### config.mk
export PLATFORM = asap7
export DESIGN_NAME = uart_rx
export DESIGN_NICKNAME = d
export VERILOG_FILES = /design/src/rtl/uart_pkg.sv /design/src/rtl/sync_2ff.sv /design/src/rtl/uart_rx.sv
export SDC_FILE = /design/constraint.sdc
export NUM_CORES = 1
export LEC_CHECK = 0
export ABC_AREA = 1
export BUFFER_PORTS_ARGS = -buffer_cell BUFx2_ASAP7_75t_R
export CORE_MARGIN = 2.5
export CORE_UTILIZATION = 64
export CORNER = TC
export DETAILED_ROUTE_END_ITERATION = 10
export PLACE_DENSITY = 0.86
export SLEW_MARGIN = 20
export SYNTH_ARGS = -nofsm -noshare
export SYNTH_HDL_FRONTEND = slang
export SYNTH_HIERARCHICAL = 1
export SYNTH_MINIMUM_KEEP_SIZE = 0
export SYNTH_SLANG_ARGS = --single-unit
### constraint.sdc
# times in ps, capacitances in fF
create_clock -name clk_baud -period 740 [get_ports clk_baud]
set_clock_uncertainty 20 [all_clocks]
set_input_delay 74 -clock clk_baud [delete_from_list [all_inputs] [get_ports clk_baud]]
set_output_delay 74 -clock clk_baud [all_outputs]
set_load 1 [all_outputs]
### src/rtl/uart_pkg.sv
// Shared UART definitions: FSM states and default framing constants
// used by the receiver, transmitter and baud generator.
package uart_pkg;

  localparam int unsigned OVERSAMPLE_DEF = 16;
  localparam int unsigned DATA_BITS_DEF  = 8;

  typedef enum logic [1:0] {
    IDLE  = 2'd0,
    START = 2'd1,
    DATA  = 2'd2,
    STOP  = 2'd3
  } state_e;

endpackage

### src/rtl/sync_2ff.sv
// Two-flop synchroniser for a single asynchronous input, with a
// selectable reset value so idle-high lines come out of reset idle.
module sync_2ff #(
  parameter logic RST_VAL = 1'b1
) (
  input  logic clk,
  input  logic rst_n,
  input  logic d,
  output logic q
);

  logic meta_q, meta_d;
  logic sync_q, sync_d;

  always_comb begin
    meta_d = d;
    sync_d = meta_q;
  end

  always_ff @(posedge clk or negedge rst_n) begin
    if (!rst_n) begin
      meta_q <= RST_VAL;
      sync_q <= RST_VAL;
    end else begin
      meta_q <= meta_d;
      sync_q <= sync_d;
    end
  end

  assign q = sync_q;

endmodule

### src/rtl/uart_rx.sv
// 8N1-style UART receiver on an oversampling clock: mid-bit sampling of a
// synchronised rx, one-cycle valid / frame_err pulses, held data output.
module uart_rx
  import uart_pkg::*;
#(
  parameter int unsigned OVERSAMPLE = OVERSAMPLE_DEF,
  parameter int unsigned DATA_BITS  = DATA_BITS_DEF
) (
  input  logic                 clk_baud,
  input  logic                 rst,
  input  logic                 en,
  input  logic                 rx,
  output logic [DATA_BITS-1:0] data,
  output logic                 valid,
  output logic                 frame_err,
  output logic                 busy
);

  localparam int unsigned CNT_W = $clog2(OVERSAMPLE);
  localparam int unsigned IDX_W = $clog2(DATA_BITS) + 1;

  localparam logic [CNT_W-1:0] CNT_HALF = CNT_W'(OVERSAMPLE / 2 - 1);
  localparam logic [CNT_W-1:0] CNT_LAST = CNT_W'(OVERSAMPLE - 1);
  localparam logic [IDX_W-1:0] IDX_LAST = IDX_W'(DATA_BITS - 1);

  logic rx_s;

  state_e               state_q, state_d;
  logic [CNT_W-1:0]     cnt_q, cnt_d;
  logic [IDX_W-1:0]     idx_q, idx_d;
  logic [DATA_BITS-1:0] shreg_q, shreg_d;
  logic [DATA_BITS-1:0] data_q, data_d;
  logic                 valid_q, valid_d;
  logic                 ferr_q, ferr_d;
  logic                 busy_q, busy_d;

  sync_2ff #(.RST_VAL(1'b1)) u_sync_rx (
    .clk   (clk_baud),
    .rst_n (rst),
    .d     (rx),
    .q     (rx_s)
  );

  // Next-state and output logic; every state change clears cnt and bit_idx.
  always_comb begin
    state_d = state_q;
    cnt_d   = cnt_q;
    idx_d   = idx_q;
    shreg_d = shreg_q;
    data_d  = data_q;
    valid_d = 1'b0;
    ferr_d  = 1'b0;

    if (!en) begin
      state_d = IDLE;
      cnt_d   = '0;
      idx_d   = '0;
    end else begin
      unique case (state_q)
        IDLE: begin
          if (!rx_s) begin
            state_d = START;
            cnt_d   = '0;
            idx_d   = '0;
          end
        end
        START: begin
          if (cnt_q == CNT_HALF) begin
            state_d = rx_s ? IDLE : DATA;
            cnt_d   = '0;
            idx_d   = '0;
          end else begin
            cnt_d = cnt_q + CNT_W'(1);
          end
        end
        DATA: begin
          if (cnt_q == CNT_LAST) begin
            cnt_d   = '0;
            shreg_d = {rx_s, shreg_q[DATA_BITS-1:1]};
            if (idx_q == IDX_LAST) begin
              state_d = STOP;
              idx_d   = '0;
            end else begin
              idx_d = idx_q + IDX_W'(1);
            end
          end else begin
            cnt_d = cnt_q + CNT_W'(1);
          end
        end
        STOP: begin
          // Leave at mid stop bit so an immediately following start is seen.
          if (cnt_q == CNT_LAST) begin
            state_d = IDLE;
            cnt_d   = '0;
            idx_d   = '0;
            if (rx_s) begin
              data_d  = shreg_q;
              valid_d = 1'b1;
            end else begin
              ferr_d = 1'b1;
            end
          end else begin
            cnt_d = cnt_q + CNT_W'(1);
          end
        end
        default: begin
          state_d = IDLE;
          cnt_d   = '0;
          idx_d   = '0;
        end
      endcase
    end

    busy_d = (state_d != IDLE);
  end

  always_ff @(posedge clk_baud or negedge rst) begin
    if (!rst) begin
      state_q <= IDLE;
      cnt_q   <= '0;
      idx_q   <= '0;
      shreg_q <= '0;
      data_q  <= '0;
      valid_q <= 1'b0;
      ferr_q  <= 1'b0;
      busy_q  <= 1'b0;
    end else begin
      state_q <= state_d;
      cnt_q   <= cnt_d;
      idx_q   <= idx_d;
      shreg_q <= shreg_d;
      data_q  <= data_d;
      valid_q <= valid_d;
      ferr_q  <= ferr_d;
      busy_q  <= busy_d;
    end
  end

  assign data      = data_q;
  assign valid     = valid_q;
  assign frame_err = ferr_q;
  assign busy      = busy_q;

endmodule
==> results_dict.tcl, run 1 <==
set metrics [dict create \
    fill_cells 168 \
    synthCells 168 \
    outcome "complete, no violations" \
    seq_area_frac_synth 0.4888 \
    cts_resized 0 \
    ys_ff_latch 31 \
    p_per_area_nw_per_um2 2620 \
    synth_flop_cell "DFFASRHQNx1" \
    clock_latency_ps 50 \
    drive_gt1_frac 0.1822 \
    worst-setup-path-type "reg -> reg" \
    finalSetupViolCount 0 \
    die_w_um 11.13 \
    clockRootBuffer "BUFx2" \
    io_buffers 14 \
    multi_input_area_um2 9.550 \
    required_ps 750 \
    chipHeight_um 11.13 \
    clock_sinks 31 \
    first_iter_violations 27 \
    ios 15 \
    startpoint_type "register" \
    async_flop_share 1.000 \
    grt_pass1_wl_um 628 \
    end_kind "register" \
    ys_warn_count 33 \
    wl_m2_um 138 \
    seq_area_um2 11.75 \
    place.gp.congestion 0.4984 \
    routed-wl-m3_um 182 \
    synth_top_area_frac 0.4888 \
    report.final.slew_viol_count 0 \
    area_growth_pct 13.59 \
    tightest_slew_ps 181.6 \
    drt_wl_total_um 367 \
    ir_drop_uv 1077 \
    final_antenna_net_count 0 \
    max_freq_mhz 2895 \
    setup_slack_ps 394.6 \
    whs_ps 16.56 \
    cp_max_fo 17 \
    gr-total-overflow 0 \
    worstPathArrival_ps 356 \
    dpl.hpwl_um 286 \
    row_count 21 \
    synthDistinctLibCells 24 \
    dr.pass1.iters 2 \
    htreeDepth 2 \
    coreArea_um2 34.29 \
    vias 1456 \
    period_minus_slack_ps 345.4 \
    place_ws_ps 401.1 \
    synth_top_area_cell "DFFASRHQNx1" \
    synthTopCellsByArea "DFFASRHQNx1 49%, OAI21x1 8.2%, NAND2x1 6.5%, NOR2x1 6.5%, INVx1 5.6%" \
    first_global_vias 1354 \
    drc 0 \
    maxCapViolCount 0 \
    syn_area_per_cell_um2 0.1431 \
    final_hold_viol_count 0 \
    fin_nets 217 \
    synth_commonest_cells "31 x DFFASRHQNx1, 31 x INVx1, 18 x NAND2x1, 18 x NOR2x1, 17 x OAI21x1" \
    antennaDiodeCount 0 \
    initial_core_util 0.7011 \
    die_area_um2 123.9 \
    route.m4.wl_um 36 \
    clock_path_buffers 2 \
    cellLeakagePower_uw 0.01840 \
    cts_buffers 5 \
    rsz0062_at_grt "false" \
    grt_usage 0.03890 \
    power.total_uw 71.54 \
    hold_class "in -> reg" \
    clk_pin_slew_ps 28 \
    finalCritPeriodShare 0.4667 \
    slew-limit-headroom 0.4326 \
    fin_tns_setup_ps 0 \
    cts_tree "built" \
    synth_area_um2 24.04 \
    post_drt_via_cell_ratio 5.688 \
    grt_max_degree 32 \
    routedWlPerCell_um 1.434 \
]
==> worst max-delay path, stage by stage (launching register included) <==
cell and delay (ps):
DFFASRHQNx1 92, NOR2x2 26, NAND2x2 19, NOR2x2 21, AND3x1 102, NAND2x1 27
OAI21x1 13
==> sequential cells by signal (all words and copies together), names as in the netlist <==
name,count
busy,1
data,8
u_sync_rx/q,1
u_sync_rx/meta_q,1
valid,1
frame_err,1
shreg_q,8
state_q,2
cnt_q,4
idx_q,4
==> cells by family after synthesis <==
| logic type | share of synthesized area |
|---|---|
| other cells | 0.003639 |
| flops | 0.4888 |
| compound gates | 0.1571 |
| buf+inv | 0.1104 |
| simple gates | 0.2401 |
==> layer usage <==
metal / global-route usage / share of wire
M4: 0.02045 / 0.098
M6: 0 / 0
M5: 0.01359 / 0.027
M3: 0.07459 / 0.50
M2: 0.08153 / 0.38
M7: 0 / 0
==> stage by stage <==
stage                     area [um2]  utilization  cells
final                          27.31       0.7963    256
after global routing           27.31       0.7963    256
after CTS                      27.31       0.7963    256
after detailed placement       26.52       0.7734    247
after global placement         26.52       0.7734    247
after floorplan                25.31            -    197
==> cell usage in the layout, fill, tap and decap left out, drive strengths merged, types with 2 or more instances in the layout <==
| master | Yosys | final |
|---|---|---|
| NAND3 | 3 | 3 |
| AND2 | 4 | 4 |
| DFFASRHQN | 31 | 31 |
| OAI21 | 17 | 17 |
| AND4 | 2 | 2 |
| TIEHI | 2 | 31 |
| BUF | 6 | 23 |
| AO21 | 11 | 11 |
| NAND2 | 21 | 21 |
| AOI21 | 5 | 5 |
| AND3 | 7 | 7 |
| INV | 35 | 35 |
| NOR2 | 20 | 20 |
==> where the power goes <==
part	internal, uW	switching (uW)
Sequential	32.7	0.897
Clock	15.1	15.9
Combinational	1.70	5.16
==> final timing paths <==
kind	startpoint	depth (start not counted)	slack [ps]	to
min in group asynchronous	rst	1	22	shreg_q[2]
max in group asynchronous	rst	1	612	u_sync_rx/q
worst max-delay path	cnt_q[0]	6	395	data[6]
worst min-delay path	rx	2	17	u_sync_rx/meta_q
worst min register to register	u_sync_rx/meta_q	1	32	u_sync_rx/q
worst max register to register	cnt_q[0]	6	395	data[6]
==> layout make-up <==
| class | instances | share of cell area |
|---|---|---|
| Clock buffer | 8 | 0.02616 |
| Inverter | 35 | 0.05926 |
| Multi-Input combinational cell | 94 | 0.3497 |
| Sequential cell | 31 | 0.4303 |
| Tap cell | 42 | 0.04485 |
| Tie cell | 31 | 0.04965 |
| Timing Repair Buffer | 15 | 0.04004 |
==> repair_timing <==
action / in CTS / in global routing
endpoints found under the hold margin: 1 / 0
setup buffers: 0 / 0
hold buffers: 1 / 0
Note: power is estimated with default switching activity, not from simulation.
==> run 2: changes to the inputs <==
--- a/config.mk
+++ b/config.mk
@@ -8,10 +8,10 @@
 export ABC_AREA = 1
 export BUFFER_PORTS_ARGS = -buffer_cell BUFx2_ASAP7_75t_R
 export CORE_MARGIN = 2.5
-export CORE_UTILIZATION = 64
+export CORE_UTILIZATION = 59
 export CORNER = TC
 export DETAILED_ROUTE_END_ITERATION = 10
-export PLACE_DENSITY = 0.86
+export PLACE_DENSITY = 0.8
 export SLEW_MARGIN = 20
 export SYNTH_ARGS = -nofsm -noshare
 export SYNTH_HDL_FRONTEND = slang
==> constraint.sdc (replaced) <==
# times in ps, capacitances in fF
create_clock -name clk_baud -period 350 [get_ports clk_baud]
set_clock_uncertainty 20 [all_clocks]
set_input_delay 35 -clock clk_baud [delete_from_list [all_inputs] [get_ports clk_baud]]
set_output_delay 35 -clock clk_baud [all_outputs]
set_load 1 [all_outputs]
==> results_dict.tcl, run 2 (synthesized netlist as in run 1, its figures left out) <==
set metrics [dict create \
    cp_slowest_stage_delay_ps 92 \
    clk_pin_slew_ps 29 \
    worst-setup-path-type "reg -> reg" \
    cpMostUsedCell "NOR2x2" \
    htreeDepth 2 \
    fin_util 0.7479 \
    grt_use_m2 0.08282 \
    drt_wl_total_um 379 \
    p_per_area_nw_per_um2 5685 \
    top_usage_layer "M2" \
    cts_tree "built" \
    fin_tns_setup_ps 0 \
    cts_resized 0 \
    post_drt_via_cell_ratio 5.579 \
    cts_buffers 5 \
    gr-total-overflow 0 \
    m4_usage 0.02000 \
    max_freq_mhz 3331 \
    vias 1484 \
    tightest_slew_ps 86.69 \
    clockRootBuffer "BUFx2" \
    clock_path_buffers 2 \
    clock_sinks 31 \
    ios 15 \
    dpl.hpwl_um 287.9 \
    routedWlPerCell_um 1.425 \
    grt_pass1_wl_um 649 \
    cts_hold_buf 8 \
    grt_use_m3 0.07598 \
    grt_max_degree 21 \
    report.final.slew_viol_count 0 \
    reg2regPathDepth 7 \
    period_minus_slack_ps 300.3 \
    dr.pass1.iters 2 \
    required_ps 362 \
    place.gp.congestion 0.4847 \
    drc 0 \
    ff2ff_setup_slack_ps 50 \
    setup_slack_ps 49.74 \
    regToRegEndpoint "data[6]" \
    cp_max_fo 17 \
    end_kind "register" \
    postCtsSetupBuffers 0 \
    slew-limit-headroom 0.7291 \
    grt_usage 0.03878 \
    worstPathArrival_ps 312 \
    place_ws_ps 48.79 \
    rsz0062_at_grt "false" \
    finalCritPeriodShare 0.8579 \
    finalSetupViolCount 0 \
    maxCapViolCount 0 \
    worstPathCellList "NOR2x2 > NAND2x2 > NOR2x2 > AND3x1 > BUFx3 > NAND2x1 > OAI21x1" \
    cp_slowest_cell "DFFASRHQNx1" \
    clock_latency_ps 51 \
    startpoint_type "register" \
    io_buffers 14 \
    power.total_uw 159.6 \
    first_global_vias 1429 \
    ir_drop_uv 2174 \
    chipHeight_um 11.38 \
    antennaDiodeCount 0 \
    area_growth_pct 16.74 \
    critPathTopFamily "simple AND/OR/NAND/NOR gates" \
    die_w_um 11.38 \
    worst-path-buf-inv 1 \
    row_count 22 \
    most-common-layout-cells "31 x INVx1, 31 x DFFASRHQNx1, 31 x TIEHIx1" \
    final_hold_viol_count 0 \
    cellLeakagePower_uw 0.01925 \
    die_area_um2 129.6 \
    hold_class "in -> async" \
    first_iter_violations 27 \
    drive_gt1_frac 0.2117 \
    initial_core_util 0.6406 \
    coreArea_um2 37.53 \
    fin_nets 225 \
    r2r_start "cnt_q[0]" \
    final_antenna_net_count 0 \
    outcome "complete, no violations" \
]
==> run 2: final cells by class <==
class | instances | area, um2
sequential | 31 | 11.75
clock inverter | 1 | 0.07290
clock buffer | 7 | 0.7436
multi-input combinational | 94 | 9.550
tap | 44 | 1.283
timing repair buffer | 23 | 1.691
fill | 186 | 9.462
inverter | 35 | 1.618
tie | 31 | 1.356
==> run 2: how the worst max path moves through the flow <==
stage                     startpoint      end  slack (ps)  cells after the start
final                       cnt_q[0]  data[6]          50                      7
after global routing        cnt_q[0]  data[4]          41                      7
after CTS                   cnt_q[0]  data[6]          49                      7
after detailed placement    cnt_q[0]  data[5]          49                      7
after global placement      cnt_q[0]  data[5]          56                      7
after floorplan             cnt_q[1]  data[7]          79                      8
==> run 2: report_power, final <==
group	internal [uW]	switching, uW	total (uW)
sequential	69.2	1.92	71.1
clock	37.1	35.7	72.7
combinational	4.59	11.2	15.8
==> run 2: layer usage <==
metal,vias to the layer above,routed length (um)
M1,588,-
M2,810,142
M3,74,189
M4,12,38
M5,0,8
M6,0,0
M7,-,0
==> run 2: metrics by stage <==
step / instance area, um2 / hold slack, ps / std cells
final: 28.07 / 8.328 / 266
after global routing: 28.07 / 8.641 / 266
after CTS: 28.07 / 6.870 / 266
after detailed placement: 26.67 / 20.65 / 250
after global placement: 26.67 / 20.43 / 250
after floorplan: 25.31 / -11.67 / 197
==> run 2: worst min-delay path: stages <==
cell and delay, ps:
BUFx2 13, BUFx2 15, BUFx2 16, BUFx2 34
==> run 3: changes to the inputs <==
--- a/config.mk
+++ b/config.mk
@@ -6,7 +6,8 @@
 export NUM_CORES = 1
 export LEC_CHECK = 0
 export ABC_AREA = 1
-export BUFFER_PORTS_ARGS = -buffer_cell BUFx2_ASAP7_75t_R
+export BUFFER_PORTS_ARGS = -buffer_cell BUFx4_ASAP7_75t_R
+export CAP_MARGIN = 20
 export CORE_MARGIN = 2.5
 export CORE_UTILIZATION = 59
 export CORNER = TC
==> results_dict.tcl, run 3 (synthesized netlist as in run 1, its figures left out) <==
set metrics [dict create \
    cellLeakagePower_uw 0.02031 \
    gr-total-overflow 0 \
    drt_wl_total_um 379 \
    required_ps 362 \
    ios 15 \
    post_drt_via_cell_ratio 5.665 \
    intPower_uw 110.9 \
    coreArea_um2 37.53 \
    p_comb_frac 0.098 \
    finalCritPeriodShare 0.8616 \
    chipHeight_um 11.38 \
    clockRootBuffer "BUFx2" \
    drc 0 \
    final_antenna_net_count 0 \
    place.gp.congestion 0.4851 \
    grt_usage 0.03741 \
    final_hold_viol_count 0 \
    finalSetupViolCount 0 \
    slew-limit-headroom 0.5740 \
    swShare 0.3042 \
    hold_path.startpoint "en" \
    end_kind "register" \
    max_freq_mhz 3316 \
    cts_buffers 5 \
    p_sw_uw 48.50 \
    p_per_area_nw_per_um2 5642 \
    worstPathArrival_ps 314 \
    grt_pass1_wl_um 624 \
    worstPathCellList "NOR2x2 > NAND2x2 > NOR2x2 > AND3x1 > BUFx3 > NAND2x1 > OAI21x1" \
    cp_slowest_cell "DFFASRHQNx1" \
    cp_max_fo 17 \
    die_w_um 11.38 \
    io_buffers 14 \
    period_minus_slack_ps 301.6 \
    first_iter_violations 13 \
    wl_m2_um 144 \
    fin_tns_setup_ps 0 \
    first_global_vias 1421 \
    clock_sinks 31 \
    htreeDepth 2 \
    power.total_uw 159.4 \
    p_seq_frac 0.446 \
    route.m4.wl_um 31 \
    dr.pass1.iters 2 \
    worst-setup-path-type "reg -> reg" \
    critPathTopFamily "simple AND/OR/NAND/NOR gates" \
    drive_gt1_frac 0.2009 \
    maxCapViolCount 0 \
    outcome "complete, no violations" \
    tightest_slew_ps 136.3 \
    routedWlPerCell_um 1.441 \
    worstSetupStartpoint "cnt_q[0]" \
    worst-path-buf-inv 1 \
    dpl.hpwl_um 284.7 \
    startpoint_type "register" \
    cpMostUsedCell "NOR2x2" \
    cts_tree "built" \
    r2r_start "cnt_q[0]" \
    routed-wl-m3_um 193 \
    grt_max_degree 32 \
    highest_layer "M5" \
    initial_core_util 0.6406 \
    area_growth_pct 17.53 \
    most-common-layout-cells "31 x INVx1, 31 x DFFASRHQNx1, 31 x TIEHIx1" \
    report.final.slew_viol_count 0 \
    die_area_um2 129.6 \
    antennaDiodeCount 0 \
    clock_latency_ps 51 \
    rsz0062_at_grt "false" \
    ir_drop_uv 2372 \
    fin_nets 222 \
    clkPwrFrac 0.456 \
    vias 1490 \
    cp_slowest_stage_delay_ps 92 \
    hold_class "in -> reg" \
    clk_pin_slew_ps 29 \
    clock_path_buffers 2 \
    row_count 22 \
    fill_cells 174 \
]
run 3: cell count changes in the layout (fill, tap and decap cells not counted):
cell,previous run,this run
BUFx4,0,14
BUFx2,27,10
run 3: timing repair:
| action | CTS | global route |
|---|---|---|
| hold endpoints to repair | 32 | 1 |
| setup buffers | 0 | 0 |
| hold buffers | 4 | 1 |
| gates resized for setup | 0 | 0 |
run 3: per-layer routing:
metal	vias to the layer above	global-route usage
M4	14	0.01524
M7	-	0
M3	81	0.07525
M1	582	-
M6	0	0
M5	0	0.01297
M2	813	0.07839
run 3: worst paths after layout:
kind	endpoint	slack [ps]	cells after the start
min reg2reg	u_sync_rx/q	30	1
min in group asynchronous	idx_q[3]	17	3
max reg2reg	data[6]	48	7
max	data[6]	48	7
min	idx_q[2]	3	4
max in group asynchronous	u_sync_rx/meta_q	221	3
run 3: cell type report:
cell class / instances / area (um2) / area share
flip-flops and latches: 31 / 11.75 / 0.4159
multi-input cells: 94 / 9.550 / 0.3380
repair buffers: 20 / 1.881 / 0.06656
inverters: 35 / 1.618 / 0.05728
tie cells: 31 / 1.356 / 0.04799
well taps: 44 / 1.283 / 0.04541
clock buffers: 7 / 0.7436 / 0.02632
clock inverters: 1 / 0.07290 / 0.002580
run 3: per-stage QoR:
step           hold slack, ps  cells  worst slack (ps)  utilization  instance area, um2
4_1_cts                0.4397    262             50.80       0.7510               28.18
3_3_place_gp            27.54    250             55.32       0.7214               27.08
5_1_grt                 2.872    263             42.05       0.7529               28.26
3_5_place_dp            27.60    250             49.31       0.7214               27.08
2_1_floorplan          -11.67    197             78.62            -               25.31
6_report                2.841    263             48.43       0.7529               28.26
run 3: worst register-to-register path, delay by kind of cell, from the launching register on:
family | cells | stage delay [ps]
compound gates | 1 | 11
buf+inv | 1 | 41
flops | 1 | 92
simple gates | 5 | 121
run 3: power groups by stage:
stage / Sequential [uW] / Clock, uW / Combinational, uW
2_1_floorplan: 72.7 / 0 / 11.8
3_3_place_gp: 73.4 / 0 / 14.4
3_5_place_dp: 73.4 / 0 / 14.6
4_1_cts: 71.0 / 73.7 / 15.4
5_1_grt: 71.1 / 77.1 / 16.8
6_report: 71.1 / 72.7 / 15.7
